[config.mk]
export PLATFORM = ihp-sg13g2
export DESIGN_NAME = lcd12864_bus_sched
export DESIGN_NICKNAME = d
export VERILOG_FILES = /design/src/rtl/lcd12864_bus_sched.sv
export SDC_FILE = /design/constraint.sdc
export NUM_CORES = 1
export LEC_CHECK = 0
export BUFFER_PORTS_ARGS = -buffer_cell sg13g2_buf_2
export CORE_MARGIN = 20
export CORE_UTILIZATION = 57
export CTS_CLUSTER_SIZE = 4
export DETAILED_ROUTE_END_ITERATION = 10
export HOLD_SLACK_MARGIN = 0.03
export PLACE_DENSITY = 0.81
export SYNTH_ARGS = -nofsm -noshare
export SYNTH_HDL_FRONTEND = slang
export SYNTH_SLANG_ARGS = --single-unit
[constraint.sdc]
create_clock -name clk -period 1.7 [get_ports clk]
set_input_delay 0.255 -clock clk [delete_from_list [all_inputs] [get_ports clk]]
set_output_delay 0.255 -clock clk [all_outputs]
set_load 0.01 [all_outputs]
[src/rtl/lcd12864_bus_sched.sv]
// Write-only scheduler for an ST7920-class LCD12864 8-bit parallel bus: runs the
// power-up/init sequence, then round-robin arbitrates two byte requesters and times RS/DAT/E.
module lcd12864_bus_sched #(
    parameter int T_SU  = 4,
    parameter int T_EH  = 16,
    parameter int T_CYC = 3600,
    parameter int T_CLR = 80000,
    parameter int T_PWR = 2000000,
    parameter int CW    = 21
) (
    input  logic       clk,
    input  logic       rst,
    input  logic       req0_valid,
    input  logic       req0_rs,
    input  logic [7:0] req0_dat,
    output logic       req0_ready,
    input  logic       req1_valid,
    input  logic       req1_rs,
    input  logic [7:0] req1_dat,
    output logic       req1_ready,
    output logic       init_done,
    output logic       busy,
    output logic       rs,
    output logic       rw,
    output logic       en,
    output logic [7:0] dat
);

    typedef enum logic [2:0] {
        PWR_WAIT,
        INIT_LOAD,
        SETUP,
        EHIGH,
        WAIT,
        IDLE
    } state_t;

    localparam logic [CW-1:0] PWR_LAST = CW'(T_PWR - 1);
    localparam logic [CW-1:0] SU_LAST  = CW'(T_SU - 1);
    localparam logic [CW-1:0] EH_LAST  = CW'(T_EH - 1);
    localparam logic [CW-1:0] CYC_LAST = CW'(T_CYC - 1);
    localparam logic [CW-1:0] CLR_LAST = CW'(T_CLR - 1);

    state_t        state;
    state_t        state_nx;
    logic [CW-1:0] cnt;
    logic [CW-1:0] wait_last;
    logic [1:0]    idx;
    logic          ptr;
    logic          cnt_clr;
    logic          grant0;
    logic          grant1;

    function automatic logic [7:0] init_byte(input logic [1:0] i);
        case (i)
            2'd0:    return 8'h30;
            2'd1:    return 8'h0C;
            2'd2:    return 8'h01;
            default: return 8'h06;
        endcase
    endfunction

    always_ff @(posedge clk) begin
        if (rst) state <= PWR_WAIT;
        else     state <= state_nx;
    end

    always_comb begin
        state_nx  = state;
        cnt_clr   = 1'b0;
        grant0    = 1'b0;
        grant1    = 1'b0;
        // clear and home need the long execution time
        wait_last = (!rs && (dat == 8'h01 || dat == 8'h02)) ? CLR_LAST : CYC_LAST;
        case (state)
            PWR_WAIT: begin
                if (cnt == PWR_LAST) begin
                    state_nx = INIT_LOAD;
                    cnt_clr  = 1'b1;
                end
            end
            INIT_LOAD: begin
                state_nx = SETUP;
                cnt_clr  = 1'b1;
            end
            SETUP: begin
                if (cnt == SU_LAST) begin
                    state_nx = EHIGH;
                    cnt_clr  = 1'b1;
                end
            end
            EHIGH: begin
                if (cnt == EH_LAST) begin
                    state_nx = WAIT;
                    cnt_clr  = 1'b1;
                end
            end
            WAIT: begin
                if (cnt == wait_last) begin
                    cnt_clr  = 1'b1;
                    state_nx = (init_done || idx == 2'd3) ? IDLE : INIT_LOAD;
                end
            end
            IDLE: begin
                cnt_clr = 1'b1;
                if (init_done) begin
                    // ptr=0 favours requester 0 when both are valid
                    grant0 = req0_valid && (!req1_valid || !ptr);
                    grant1 = req1_valid && !grant0;
                    if (grant0 || grant1) state_nx = SETUP;
                end
            end
            default: begin
                state_nx = PWR_WAIT;
                cnt_clr  = 1'b1;
            end
        endcase
    end

    always_ff @(posedge clk) begin
        if (rst) begin
            cnt       <= '0;
            idx       <= 2'd0;
            ptr       <= 1'b0;
            init_done <= 1'b0;
            rs        <= 1'b0;
            dat       <= 8'h00;
        end else begin
            cnt <= cnt_clr ? '0 : cnt + CW'(1);
            if (state == INIT_LOAD) begin
                rs  <= 1'b0;
                dat <= init_byte(idx);
            end
            if (grant0) begin
                rs  <= req0_rs;
                dat <= req0_dat;
                ptr <= 1'b1;
            end
            if (grant1) begin
                rs  <= req1_rs;
                dat <= req1_dat;
                ptr <= 1'b0;
            end
            if (state == WAIT && cnt == wait_last && !init_done) begin
                if (idx == 2'd3) init_done <= 1'b1;
                else             idx       <= idx + 2'd1;
            end
        end
    end

    assign req0_ready = grant0;
    assign req1_ready = grant1;
    assign busy       = (state != IDLE);
    assign en         = (state == EHIGH);
    assign rw         = 1'b0;

endmodule

== Word level (Yosys, flattened, before mapping) ==
Cells that the tools add are included.
Operators by class
  $add $sub $neg: 2
  $mul: 0
  divide/modulo/power cells: 0
  magnitude comparators: 0
  equality and inequality tests: 21
  shift operators: 0
  muxes and demuxes: 25
  bitwise operators: 1
  reductions and logical operators: 22
Operators with widths (count)
  two-way mux 8 bit: 3
  adder 21 x 1 -> 21 bit (second input constant): 1
  equality test 21 x 17 -> 1 bit: 1
  equality test 21 x 2 -> 1 bit (second input constant): 1
  equality test 21 bit (second input constant): 1
  equality test 21 x 4 -> 1 bit (second input constant): 1
  two-way mux 3 bit: 7
  one-hot mux 3 bit (6 select lines): 1
  one-hot mux 6 bit (3 select lines): 1
  two-way mux 17 bit: 1
  two-way mux 1 bit: 11
  equality test 8 x 1 -> 1 bit (second input constant): 1
  equality test 8 x 2 -> 1 bit (second input constant): 1
  inequality test 2 bit (second input constant): 4
  equality test 3 x 2 -> 1 bit (second input constant): 2
  equality test 3 bit (second input constant): 2
  AND reduction 6 bit: 1
  logical AND 1 bit: 5
  zero test 1 bit: 5
  equality test 2 bit (second input constant): 2
  logical OR 1 bit: 4
  inequality test 2 x 1 -> 1 bit (second input constant): 2
  one-hot mux 1 bit (4 select lines): 1
  AND reduction 2 bit: 2
  other kinds (9): 10
Storage, ports and cells
  register bits: 37
  latch bits: 0
  RAM bits: 0
  bits in read-only memories: 0
  output and inout port bits: 15
  memories: 0

== Logic depth before layout (Yosys ltp) ==
Gate-level depths: netlist (run 1).
  depth after elaboration: 9
  mapped depth: 10

== Worst setup path before layout (run 1) ==
No wires, ideal clock.
  kind: register to register
  from: reg cnt[2]
  to: reg cnt[20]
  setup time: 120 ps
  data arrival time: 1207 ps
  required time: 1580 ps
  setup slack: 374 ps
  cell stages (with the launch flop): 9
  buffers on the path: 2
  clock period less this slack: 1326 ps
  cell sequence: dfrbpq_1 > and4_1 > buf_4 > and4_1 > buf_8 > nand4_1 > nand2b_1 > xor2_1 > nor2_2
On the way
  longest elaborated chain between the ends: 4
RTL lines
  from (decl): line 46  | logic [CW-1:0] cnt;
  from (signal assigned): line 129  | cnt <= cnt_clr ? '0 : cnt + CW'(1);
  parallel branches: the longest is 4 deep, another holds adder 21 x 1 -> 21 bit
Parallel ways; which one is timed is not known.
A chain may end at the register's enable or synchronous reset.

== Worst setup path after layout (run 1) ==
  from: reg cnt[15]
  to: reg cnt[11]
On the way
  longest elaborated chain between the ends: 4
RTL lines
  equality test 21 x 17 -> 1 bit, or another cell as far along: line 99  | if (cnt == wait_last) begin
  two-way mux 1 bit (on tied branches)
  one-hot mux 1 bit (4 select lines) (*): line 75  | case (state)
  OR reduction 2 bit (no line) (*)
Mark *: on every way between the ends. The rest lies on a longest branch, timed or not.

==> results of run 1 <==
routing by layer:
metal / up-vias / wire length [µm] / track usage (%)
Metal2: 811 / 3730 / 16.9
Metal1: 1014 / - / -
Metal4: 2 / 191 / 0
Metal3: 36 / 2860 / 9.46
Metal5: - / 11 / 0
layout make-up:
cell class	count	area, µm²	area share [%]
clock buffers	9	131	2.81
clock inverters	3	16.3	0.351
inverters	10	54.4	1.17
multi-input cells	186	1950	42.0
flip-flops and latches	37	1810	38.9
tie cells	38	276	5.92
repair buffers	48	412	8.85
kinds of logic after synthesis:
family / count (synthesis)
muxes: 12
other: 2
AOI/OAI and AO/OA: 33
and+or+nand+nor: 120
xor gates and xnor gates: 21
DFF: 37
buffers and inverters: 22
power by group through the flow:
| stage | Sequential, mW | Clock [mW] | Combinational (mW) |
|---|---|---|---|
| 2_1_floorplan | 1.20 | 0 | 0.0314 |
| 5_1_grt | 1.19 | 0.438 | 0.0531 |
| 3_3_place_gp | 1.20 | 0 | 0.0454 |
| 6_report | 1.19 | 0.394 | 0.0473 |
| 3_5_place_dp | 1.20 | 0 | 0.0459 |
| 4_1_cts | 1.19 | 0.407 | 0.0460 |
layout by cell type (no fill, tap or decap), types with 11 or more instances in the layout:
cell             Yosys  layout
sg13g2_nor2_1       26      26
sg13g2_mux2_1       12      12
sg13g2_nor3_1       12      12
sg13g2_nand2_1      26      26
sg13g2_buf_1         4      13
sg13g2_tiehi         1      37
sg13g2_nand3_1      11      11
sg13g2_a21oi_1      13      13
sg13g2_xor2_1       11      11
sg13g2_nor2_2       11      11
sg13g2_inv_1        10      13
sg13g2_buf_2         3      35
sg13g2_dfrbpq_1     37      37
state kept, by name, summed over array words and instances (netlist names):
name and count:
init_done 1, state 3, dat 8, ptr 1
rs 1, idx 2, cnt 21
final timing paths:
check / from / endpoint / slack, ns / cells after the start
setup reg to reg: cnt[15] / cnt[11] / 0.21 / 7
hold / removal: rst / state[1] / 0.20 / 2
setup / recovery: cnt[15] / cnt[11] / 0.21 / 7
hold reg to reg: dat[4] / dat[4] / 0.31 / 2
stage by stage:
step | hold WS, ns | setup slack [ns]
finish | 0.204 | 0.210
floorplan | 0.277 | 0.374
CTS | 0.194 | 0.227
detailed placement | 0.302 | 0.247
global route | 0.188 | 0.0567
global placement | 0.296 | 0.234
==> run summary, run 1 <==
• 141 nW — leakage power of the design
• input port to register — worst min path class
• 0.480 — global placement routability congestion
• 0 — max-slew violation count
• 11000 µm — wire length of the first global-routing pass
• 1.49 ns — final critical delay including setup and external delays
• 6 — top fanout value on the critical path
• 1859 — number of global-route vias before repair
• 0 — diodes inserted
• 5.43% — post-synthesis mux area share
• 4660 µm² — area of all placed cells without fillers
• 21 — std cell rows
• 0 — number of nets with antenna violations after routing
• 27.2% — synthesized-area fraction occupied by and/or/nand/nor cells
• 15400 µm² — overall die area
• register — startpoint kind of the worst setup timing path
• 4510 µm² — cell area reported after detailed placement
• sg13g2_dfrbpq_1 — dominant cell type by area after synthesis
• 1863 — total vias in the final route
• sg13g2_dfrbpq_1 — ys flop type
• 0 — DRC Markers
• 0 ns — TNS Setup
• 8.45% — compound-cell area share of the yosys netlist
• 124 µm — Chip Height
• 0 — max-capacitance violation count
• 4 — DRT Pass-1 Iters
• 0.05 ns — clock-pin slew reported for the worst setup and hold paths after clock tree synthesis
• simple AND/OR/NAND/NOR gates — combinational family with the most area after synthesis
• 34 — count of distinct cell types in the synthesized netlist
• 247 — synthesized instance count
• 37 — number of clock sinks
• 9 — maximum number of pins on one net before global-route repair
• 2 — CTS max path bufs
• sg13g2_dfrbpq_1 — most common cell in the netlist
• sg13g2_nor4_1 — CP max stage cell
• 6.36% — GRT Util Overall
• 91 — initial drt markers
• 7.60% — post-synthesis xor/xnor area fraction
• 124 µm — chip width
• 1.59 ns — Critical Path AT
• 37 — flops & latches, synth
• 87.7% — ratio of final minimum period to clock period
• 0.30 ns — largest stage delay on the critical path
• nor4_1, nand3_1, nor2_1, nand3_1, nand3b_1, buf_1, nor2_2 — cells along the critical path
• sg13g2_buf_4 — cell at the root of the clock tree
• 0 — total setup buffers inserted after CTS
• 37 — boundary pin count
• sg13g2_nand3_1 — cell repeated most along the worst path
• 0.228 mW — reported net switching power
• 20.5 µm — mean routed wirelength per cell
• 1 — count of buffering cells on the critical path with inverters included
• simple AND/OR/NAND/NOR gates — cell family contributing the most delay on the critical path
• 671 MHz — achievable frequency
• 0 — Final Hold Viols
• 5.63 — vias per std cell
• 88.0% — Worst slew margin
• 37 x sg13g2_dfrbpq_1, 26 x sg13g2_nand2_1, 26 x sg13g2_nor2_1 — Post-synth top cells
• 1.80 ns — data required time of the critical path
• 35 — Port Buffers
• 1 — yosys synthesis warning count
• register to register — start-to-end type of the worst setup path
• 60.5% — effective utilization at floorplan
• register — endpoint type of the worst setup path
• no — unrepaired setup endpoints after global routing
• 45.2% — fraction of the yosys area taken by sequential cells
• 2.9% — logic gate share of total power
• 17.2% — fraction of layout instances using a drive strength above 1
• 0 — post-cts sizing count
• 0 — Post-CTS Hold Fix Bufs
• 16.0% — synth-to-layout area growth
• 0 — number of endpoints failing setup at the final stage
• 0 — overflow left after global routing
• 0 — antenna violations before repair
• 1.40 mW — internal power component
• done — CTS tree
• 4.38 mV — Peak supply drop
• 0 — number of max-fanout violations in the final report
• 352 — total number of nets in the final design
• 24.2% — clock power share
• 331 — Final Instance Count excl. Fillers
• 6630 µm² — core region area
• 319 — number of instances in the placed design
• 1.63 mW — Final Power
• sg13g2_dfrbpq_1 45%, sg13g2_mux2_1 5.4%, sg13g2_nand2_1 4.7% — main area contributors after synthesis
• 72.9% — part of the power in registers
• 339 — FILL cells
• 4010 µm² — post-synthesis instance area
• 45.2% — share of the synthesized area in the top cell type
• 6790 µm — final WL
• 9 — total clock buffers created by CTS
• 0.0108 ns — worst setup skew after layout
• 0.302 ns — measured slew at the worst slew-check pin
• 350 nW/µm² — Power per Cell Area
• 70.2% — fraction of the core area covered by cells at the end of the flow
• 5470 µm — detailed placer's ending HPWL
• 16.2 µm² — synthesized area divided by synthesized cell count
• 14.0% — switching power share of the total
• 0.23 ns — clock latency at the later pin of the worst-skew pair
• completed — outcome
• 3 — CTS H-tree depth
• 0 — number of tap cells inserted
No activity file was read; power rests on OpenSTA's default activity.
==> run 2, diff against run 1 <==
--- a/config.mk
+++ b/config.mk
@@ -10,6 +10,7 @@
 export CORE_UTILIZATION = 57
 export CTS_CLUSTER_SIZE = 4
 export DETAILED_ROUTE_END_ITERATION = 10
+export GPL_TIMING_DRIVEN = 0
 export HOLD_SLACK_MARGIN = 0.03
 export PLACE_DENSITY = 0.81
 export SYNTH_ARGS = -nofsm -noshare
==> run 2 against run 1 <==
Critical path type unchanged. Worst setup slack worse by 0.055 ns. Power up 1.3%. Highest routed layer is now Metal4. Sequential power about the same. Non-clock buffer count up 6. Core utilization up 2.6 points. Largest power group unchanged. Clock skew down 0.0038 ns.
==> run summary, run 2 (synthesis gave the netlist of run 1 again) <==
• completed — outcome
• 0 — antenna violations before repair, unchanged
• 90.9% — ratio of final minimum period to clock period, +3.2 points
• 21 — std cell rows, unchanged
• 0.480 — global placement routability congestion, +0.10%
• 0 — number of endpoints failing setup at the final stage, unchanged
• 3.44 mV — Peak supply drop, -21%
• 647 MHz — achievable frequency, -3.6%
• sg13g2_buf_2 — most common cell after layout, fill and taps aside
• 1843 — total vias in the final route, -1.1%
• 1879 — number of global-route vias before repair, +1.1%
• 6630 µm² — core region area, unchanged
• 0 — DRC Markers, unchanged
• 124 µm — chip width, unchanged
• 72.9% — fraction of the core area covered by cells at the end of the flow, +2.6 points
• 2 — CTS max path bufs, unchanged
• register to register — start-to-end type of the worst setup path
• 1.64 ns — Critical Path AT, +0.05 ns
• cnt (21), dat (8), state (3) — largest registers in the final layout
• 0 — max-slew violation count, unchanged
• 134 — initial drt markers, +47%
• 7280 µm — final WL, +7.3%
• 248 µm — routed wire length on Metal4, +30%
• 1.55 ns — final critical delay including setup and external delays, +0.0552 ns
• 0.04 ns — clock-pin slew reported for the worst setup and hold paths after clock tree synthesis, about the same
• 9 — maximum number of pins on one net before global-route repair, unchanged
• 8 — top fanout value on the critical path, +2
• 37 — boundary pin count, unchanged
• 358 — total number of nets in the final design, +1.7%
• 314 — FILL cells, -7.4%
• 11700 µm — wire length of the first global-routing pass, +6.4%
• 4 — DRT Pass-1 Iters, unchanged
• input port to register — worst min path class
• register — startpoint kind of the worst setup timing path
• 0.293 ns — measured slew at the worst slew-check pin, -0.00892 ns
• 21.6 µm — mean routed wirelength per cell, +5.4%
• 15400 µm² — overall die area, unchanged
• 4010 µm — DRT Metal2 WL, +7.5%
• 0 — number of nets with antenna violations after routing, unchanged
• 37 — number of clock sinks, unchanged
• 0 — number of max-fanout violations in the final report, unchanged
• done — CTS tree
• 5650 µm — detailed placer's ending HPWL, +3.3%
• 136 nW — leakage power of the design, -3.7%
• 21 — number of flip-flops under the largest register name, unchanged
• 6.79% — GRT Util Overall, +0.43 points
• no — unrepaired setup endpoints after global routing
• 3030 µm — Metal3 Wirelength, +5.8%
• register — endpoint type of the worst setup path
• 9 — total clock buffers created by CTS, unchanged
• 0 — overflow left after global routing, unchanged
• cnt — register with the highest flop count
• 124 µm — Chip Height, unchanged
• sg13g2_buf_4 — cell at the root of the clock tree
• 0 — max-capacitance violation count, unchanged
• 0 — Final Hold Viols, unchanged
• 0.00701 ns — worst setup skew after layout, -0.00378 ns
• 342 nW/µm² — Power per Cell Area, -2.3%
• 5.47 — vias per std cell, -2.8%
• 0.22 ns — clock latency at the later pin of the worst-skew pair, about the same
• 0 — diodes inserted, unchanged
• 21.1% — fraction of layout instances using a drive strength above 1, +3.8 points
• 0 — number of tap cells inserted, unchanged
• 1.79 ns — data required time of the critical path, about the same
• 0 ns — TNS Setup, unchanged
• 60.5% — effective utilization at floorplan, unchanged
• 35 — Port Buffers, unchanged
• 0 — Post-CTS Hold Fix Bufs, unchanged
• 20.3% — synth-to-layout area growth
• 88.3% — Worst slew margin, +0.36 points
• 3 — CTS H-tree depth, unchanged
• 38 x sg13g2_buf_2, 37 x sg13g2_tiehi, 35 x sg13g2_dfrbpq_1 — commonest non-fill, non-tap cells in the layout
==> run 2: cell types whose count changed in the layout (fill, tap and decap cells not counted), moves of 2 or more <==
cell	before	now
sg13g2_buf_1	13	10
sg13g2_buf_4	9	12
sg13g2_buf_2	35	38
sg13g2_dfrbpq_1	37	35
sg13g2_buf_8	0	2
sg13g2_nor4_2	0	2
sg13g2_nor4_1	7	5
sg13g2_dfrbpq_2	0	2
==> run 2: final timing paths <==
path             to         from  slack (ns)  cells after the start
max          dat[0]     state[1]        0.15                      9
min          dat[6]  req1_dat[6]        0.20                      3
max reg2reg  dat[0]     state[1]        0.15                      9
min reg2reg  dat[4]       dat[4]        0.31                      2
==> run 2: what timing repair did <==
action | 4_1_cts | 5_1_grt
pin swaps | 1 | 1
endpoints found under the setup margin | 8 | 12
resized for setup | 2 | 5
setup buffers | 1 | 0
==> run 2: worst max-delay path, cell delays in order (launching register included) <==
cell and delay (ns):
sg13g2_dfrbpq_1 0.24, sg13g2_nand3b_1 0.13, sg13g2_buf_2 0.13, sg13g2_nor4_2 0.17, sg13g2_buf_2 0.13, sg13g2_buf_1 0.18, sg13g2_mux2_1 0.20, sg13g2_mux2_1 0.12
sg13g2_nand2_1 0.04, sg13g2_a21oi_1 0.07
==> run 2: per-stage QoR <==
step                      hold WS [ns]  setup WS [ns]  power (mW)  cell area (µm²)  std cells
final                            0.197          0.155        1.65             4830        337
after global routing             0.188         0.0316        1.70             4830        337
after CTS                        0.189         0.0627        1.66             4800        337
after detailed placement         0.300         -0.107        1.26             4640        324
after global placement           0.297          0.226        1.25             4590        318
after floorplan                  0.277          0.374        1.23             4270        283
==> run 2: cell type report <==
type	instances	area, µm²	share of cell area [%]
multi-input cells	186	1980	41.1
flip-flops and latches	37	1820	37.6
repair buffers	42	376	7.78
tie cells	38	276	5.71
plain buffers	12	178	3.68
clock buffers	9	131	2.70
inverters	10	54.4	1.13
clock inverters	3	16.3	0.338
==> run 2: layer usage <==
metal | track usage (%) | share of wire (%)
Metal2 | 17.9 | 55
Metal3 | 10.1 | 42
Metal4 | 0.152 | 3.4
Metal5 | 0 | 0
==> run 2: report_power, final <==
part | total [mW] | switching (mW) | internal, mW
Sequential | 1.19 | 0.00424 | 1.18
Clock | 0.406 | 0.207 | 0.199
Combinational | 0.0575 | 0.0307 | 0.0267
==> run 3, diff against run 2 <==
--- a/config.mk
+++ b/config.mk
@@ -5,11 +5,11 @@
 export SDC_FILE = /design/constraint.sdc
 export NUM_CORES = 1
 export LEC_CHECK = 0
-export BUFFER_PORTS_ARGS = -buffer_cell sg13g2_buf_2
 export CORE_MARGIN = 20
-export CORE_UTILIZATION = 57
+export CORE_UTILIZATION = 62
 export CTS_CLUSTER_SIZE = 4
 export DETAILED_ROUTE_END_ITERATION = 10
+export DONT_BUFFER_PORTS = 1
 export GPL_TIMING_DRIVEN = 0
 export HOLD_SLACK_MARGIN = 0.03
 export PLACE_DENSITY = 0.81
==> run 3 against run 2 <==
Largest power group unchanged. Clock power down 3%. Highest routed layer unchanged. Die area down 5.5%. First-iteration DRC count down 39%. Sequential share of layout area up 2.5 points. Clock-buffer cell count unchanged. Final area down 6.3%. Hold slack worse by 0.11 ns.
==> run summary, run 3 (synthesis gave the netlist of run 1 again) <==
• 1.62 mW — Final Power, -1.9%
• 632 MHz — achievable frequency, -2.4%
• 23.5 µm — mean routed wirelength per cell, +9.0%
• cnt[6] — Setup crit start
• completed — outcome
• 2.5% — logic gate share of total power, -1.0 points
• 5 — DRT Pass-1 Iters, +1
• 1.69 ns — Critical Path AT, +0.05 ns
• 0.22 ns — clock latency at the later pin of the worst-skew pair, about the same
• 1.58 ns — final critical delay including setup and external delays, +0.0378 ns
• register — startpoint kind of the worst setup timing path
• 0 — Port Buffers, -100%
• 6060 µm² — core region area, -8.6%
• register to register — start-to-end type of the worst setup path
• 24.2% — clock power share, -0.4 points
• 0 — overflow left after global routing, unchanged
• 20 — std cell rows, -4.8%
• no — unrepaired setup endpoints after global routing
• 1794 — total vias in the final route, -2.7%
• 14500 µm² — overall die area, -5.5%
• 289 — number of instances in the placed design, -11%
• 5630 µm — detailed placer's ending HPWL, -0.39%
• 1905 — number of global-route vias before repair, +1.4%
• 4320 µm² — cell area reported after detailed placement, -6.8%
• cnt — register with the highest flop count
• 0 — DRC Markers, unchanged
• 7180 µm — final WL, -1.4%
• 93.1% — ratio of final minimum period to clock period, +2.2 points
• 0 — number of endpoints failing setup at the final stage, unchanged
• 0 — max-slew violation count, unchanged
• 5.28 mV — Peak supply drop, +53%
• 37 — boundary pin count, unchanged
• 0 ns — TNS Setup, unchanged
• 0.223 mW — reported net switching power, -7.8%
• sg13g2_tiehi — most common cell after layout, fill and taps aside
• cnt[6] — r2r startpoint
• 116 nW — leakage power of the design, -15%
• 0 — number of nets with antenna violations after routing, unchanged
• 88.0% — Worst slew margin, -0.30 points
• 7.45% — GRT Util Overall, +0.66 points
• 13.8% — switching power share of the total, -0.89 points
• 0 — antenna violations before repair, unchanged
• 0.00703 ns — worst setup skew after layout, +0.0000193 ns
• rst — startpoint of the lowest-slack hold path
• 74.7% — fraction of the core area covered by cells at the end of the flow, +1.8 points
• 120 µm — Chip Height, -2.8%
• cnt (21), dat (8), state (3) — largest registers in the final layout
• 9 — maximum number of pins on one net before global-route repair, unchanged
• 326 — total number of nets in the final design, -8.9%
• 0 — max-capacitance violation count, unchanged
• register — endpoint type of the worst setup path
• 0 — Final Hold Viols, unchanged
• 0 — number of tap cells inserted, unchanged
• 3 — CTS H-tree depth, unchanged
• 66.2% — effective utilization at floorplan, +5.7 points
• input port to register — worst min path class
• 305 — Final Instance Count excl. Fillers, -9.5%
• 4530 µm² — area of all placed cells without fillers, -6.3%
• 1.81 ns — data required time of the critical path, +0.02 ns
• 0 — diodes inserted, unchanged
• 12.1% — fraction of layout instances using a drive strength above 1, -8.9 points
• 37 x sg13g2_tiehi, 35 x sg13g2_dfrbpq_1, 26 x sg13g2_nand2_1, 26 x sg13g2_nor2_1 — commonest non-fill, non-tap cells in the layout
• done — CTS tree
• 0.04 ns — clock-pin slew reported for the worst setup and hold paths after clock tree synthesis, about the same
• sg13g2_buf_4 — cell at the root of the clock tree
• 21 — number of flip-flops under the largest register name, unchanged
• 1.40 mW — internal power component, -0.83%
• 82 — initial drt markers, -39%
• 0 — number of max-fanout violations in the final report, unchanged
• 2 — CTS max path bufs, unchanged
• 73.3% — part of the power in registers, +1.4 points
• 11800 µm — wire length of the first global-routing pass, +0.87%
• 37 — number of clock sinks, unchanged
• 358 nW/µm² — Power per Cell Area, +4.7%
• 8 — top fanout value on the critical path, unchanged
• 5.88 — vias per std cell, +7.6%
• 12.8% — synth-to-layout area growth
• 0.463 — global placement routability congestion, -3.5%
• 9 — total clock buffers created by CTS, unchanged
• 120 µm — chip width, -2.8%
• 0.301 ns — measured slew at the worst slew-check pin, +0.00752 ns
## run 3: cell types whose count changed in the layout (fill, tap and decap cells not counted), sizes merged
cell  change
buf      -32
## run 3: stage by stage
| step | hold slack (ns) | worst slack (ns) |
|---|---|---|
| detailed placement | 0.307 | -0.127 |
| global route | 0.0512 | 0.00450 |
| CTS | 0.0727 | 0.0463 |
| finish | 0.0828 | 0.117 |
| global placement | 0.306 | 0.200 |
| floorplan | 0.277 | 0.374 |
## run 3: cell type report
| class | count | area, µm² |
|---|---|---|
| clock inverters | 3 | 16.3 |
| tie cells | 38 | 276 |
| clock buffers | 9 | 131 |
| plain buffers | 12 | 178 |
| inverters | 10 | 54.4 |
| flip-flops and latches | 37 | 1820 |
| fillers | 282 | 1530 |
| repair buffers | 10 | 83.5 |
| multi-input cells | 186 | 1970 |
## run 3: metal layers
metal	track usage, %	wire length [µm]	up-vias
Metal1	-	-	964
Metal2	19.2	4000	790
Metal3	11.5	2990	40
Metal4	0	188	0
Metal5	0	0	-
## run 3: worst paths after layout
path                  end  slack (ns)  cells past startpoint
setup / recovery  cnt[13]        0.12                     11
hold / removal     dat[5]        0.08                      1
setup reg to reg  cnt[13]        0.12                     11
hold reg to reg    cnt[0]        0.32                      1
## run 3: repair_timing
item                                    CTS  global route
resized for setup                         2             5
pin swaps                                 1             2
endpoints found under the setup margin   10            10
hold buffers                              0             0
setup buffers                             2             2
## run 3: power by group through the flow
stage / clock network, mW / logic [mW] / registers, mW
global route: 0.449 / 0.0451 / 1.19
finish: 0.392 / 0.0404 / 1.19
global placement: 0 / 0.0357 / 1.20
CTS: 0.408 / 0.0387 / 1.19
floorplan: 0 / 0.0314 / 1.20
detailed placement: 0 / 0.0382 / 1.20
## run 3: worst max-delay path, stage by stage, from the launching register on
cell and delay (ns):
sg13g2_dfrbpq_1 0.23, sg13g2_nor4_1 0.19, sg13g2_nand4_1 0.17, sg13g2_buf_1 0.11, sg13g2_o21ai_1 0.09, sg13g2_a21o_1 0.13, sg13g2_buf_8 0.09, sg13g2_nand3b_1 0.08
sg13g2_buf_4 0.13, sg13g2_buf_16 0.08, sg13g2_buf_4 0.12, sg13g2_nor2_2 0.04
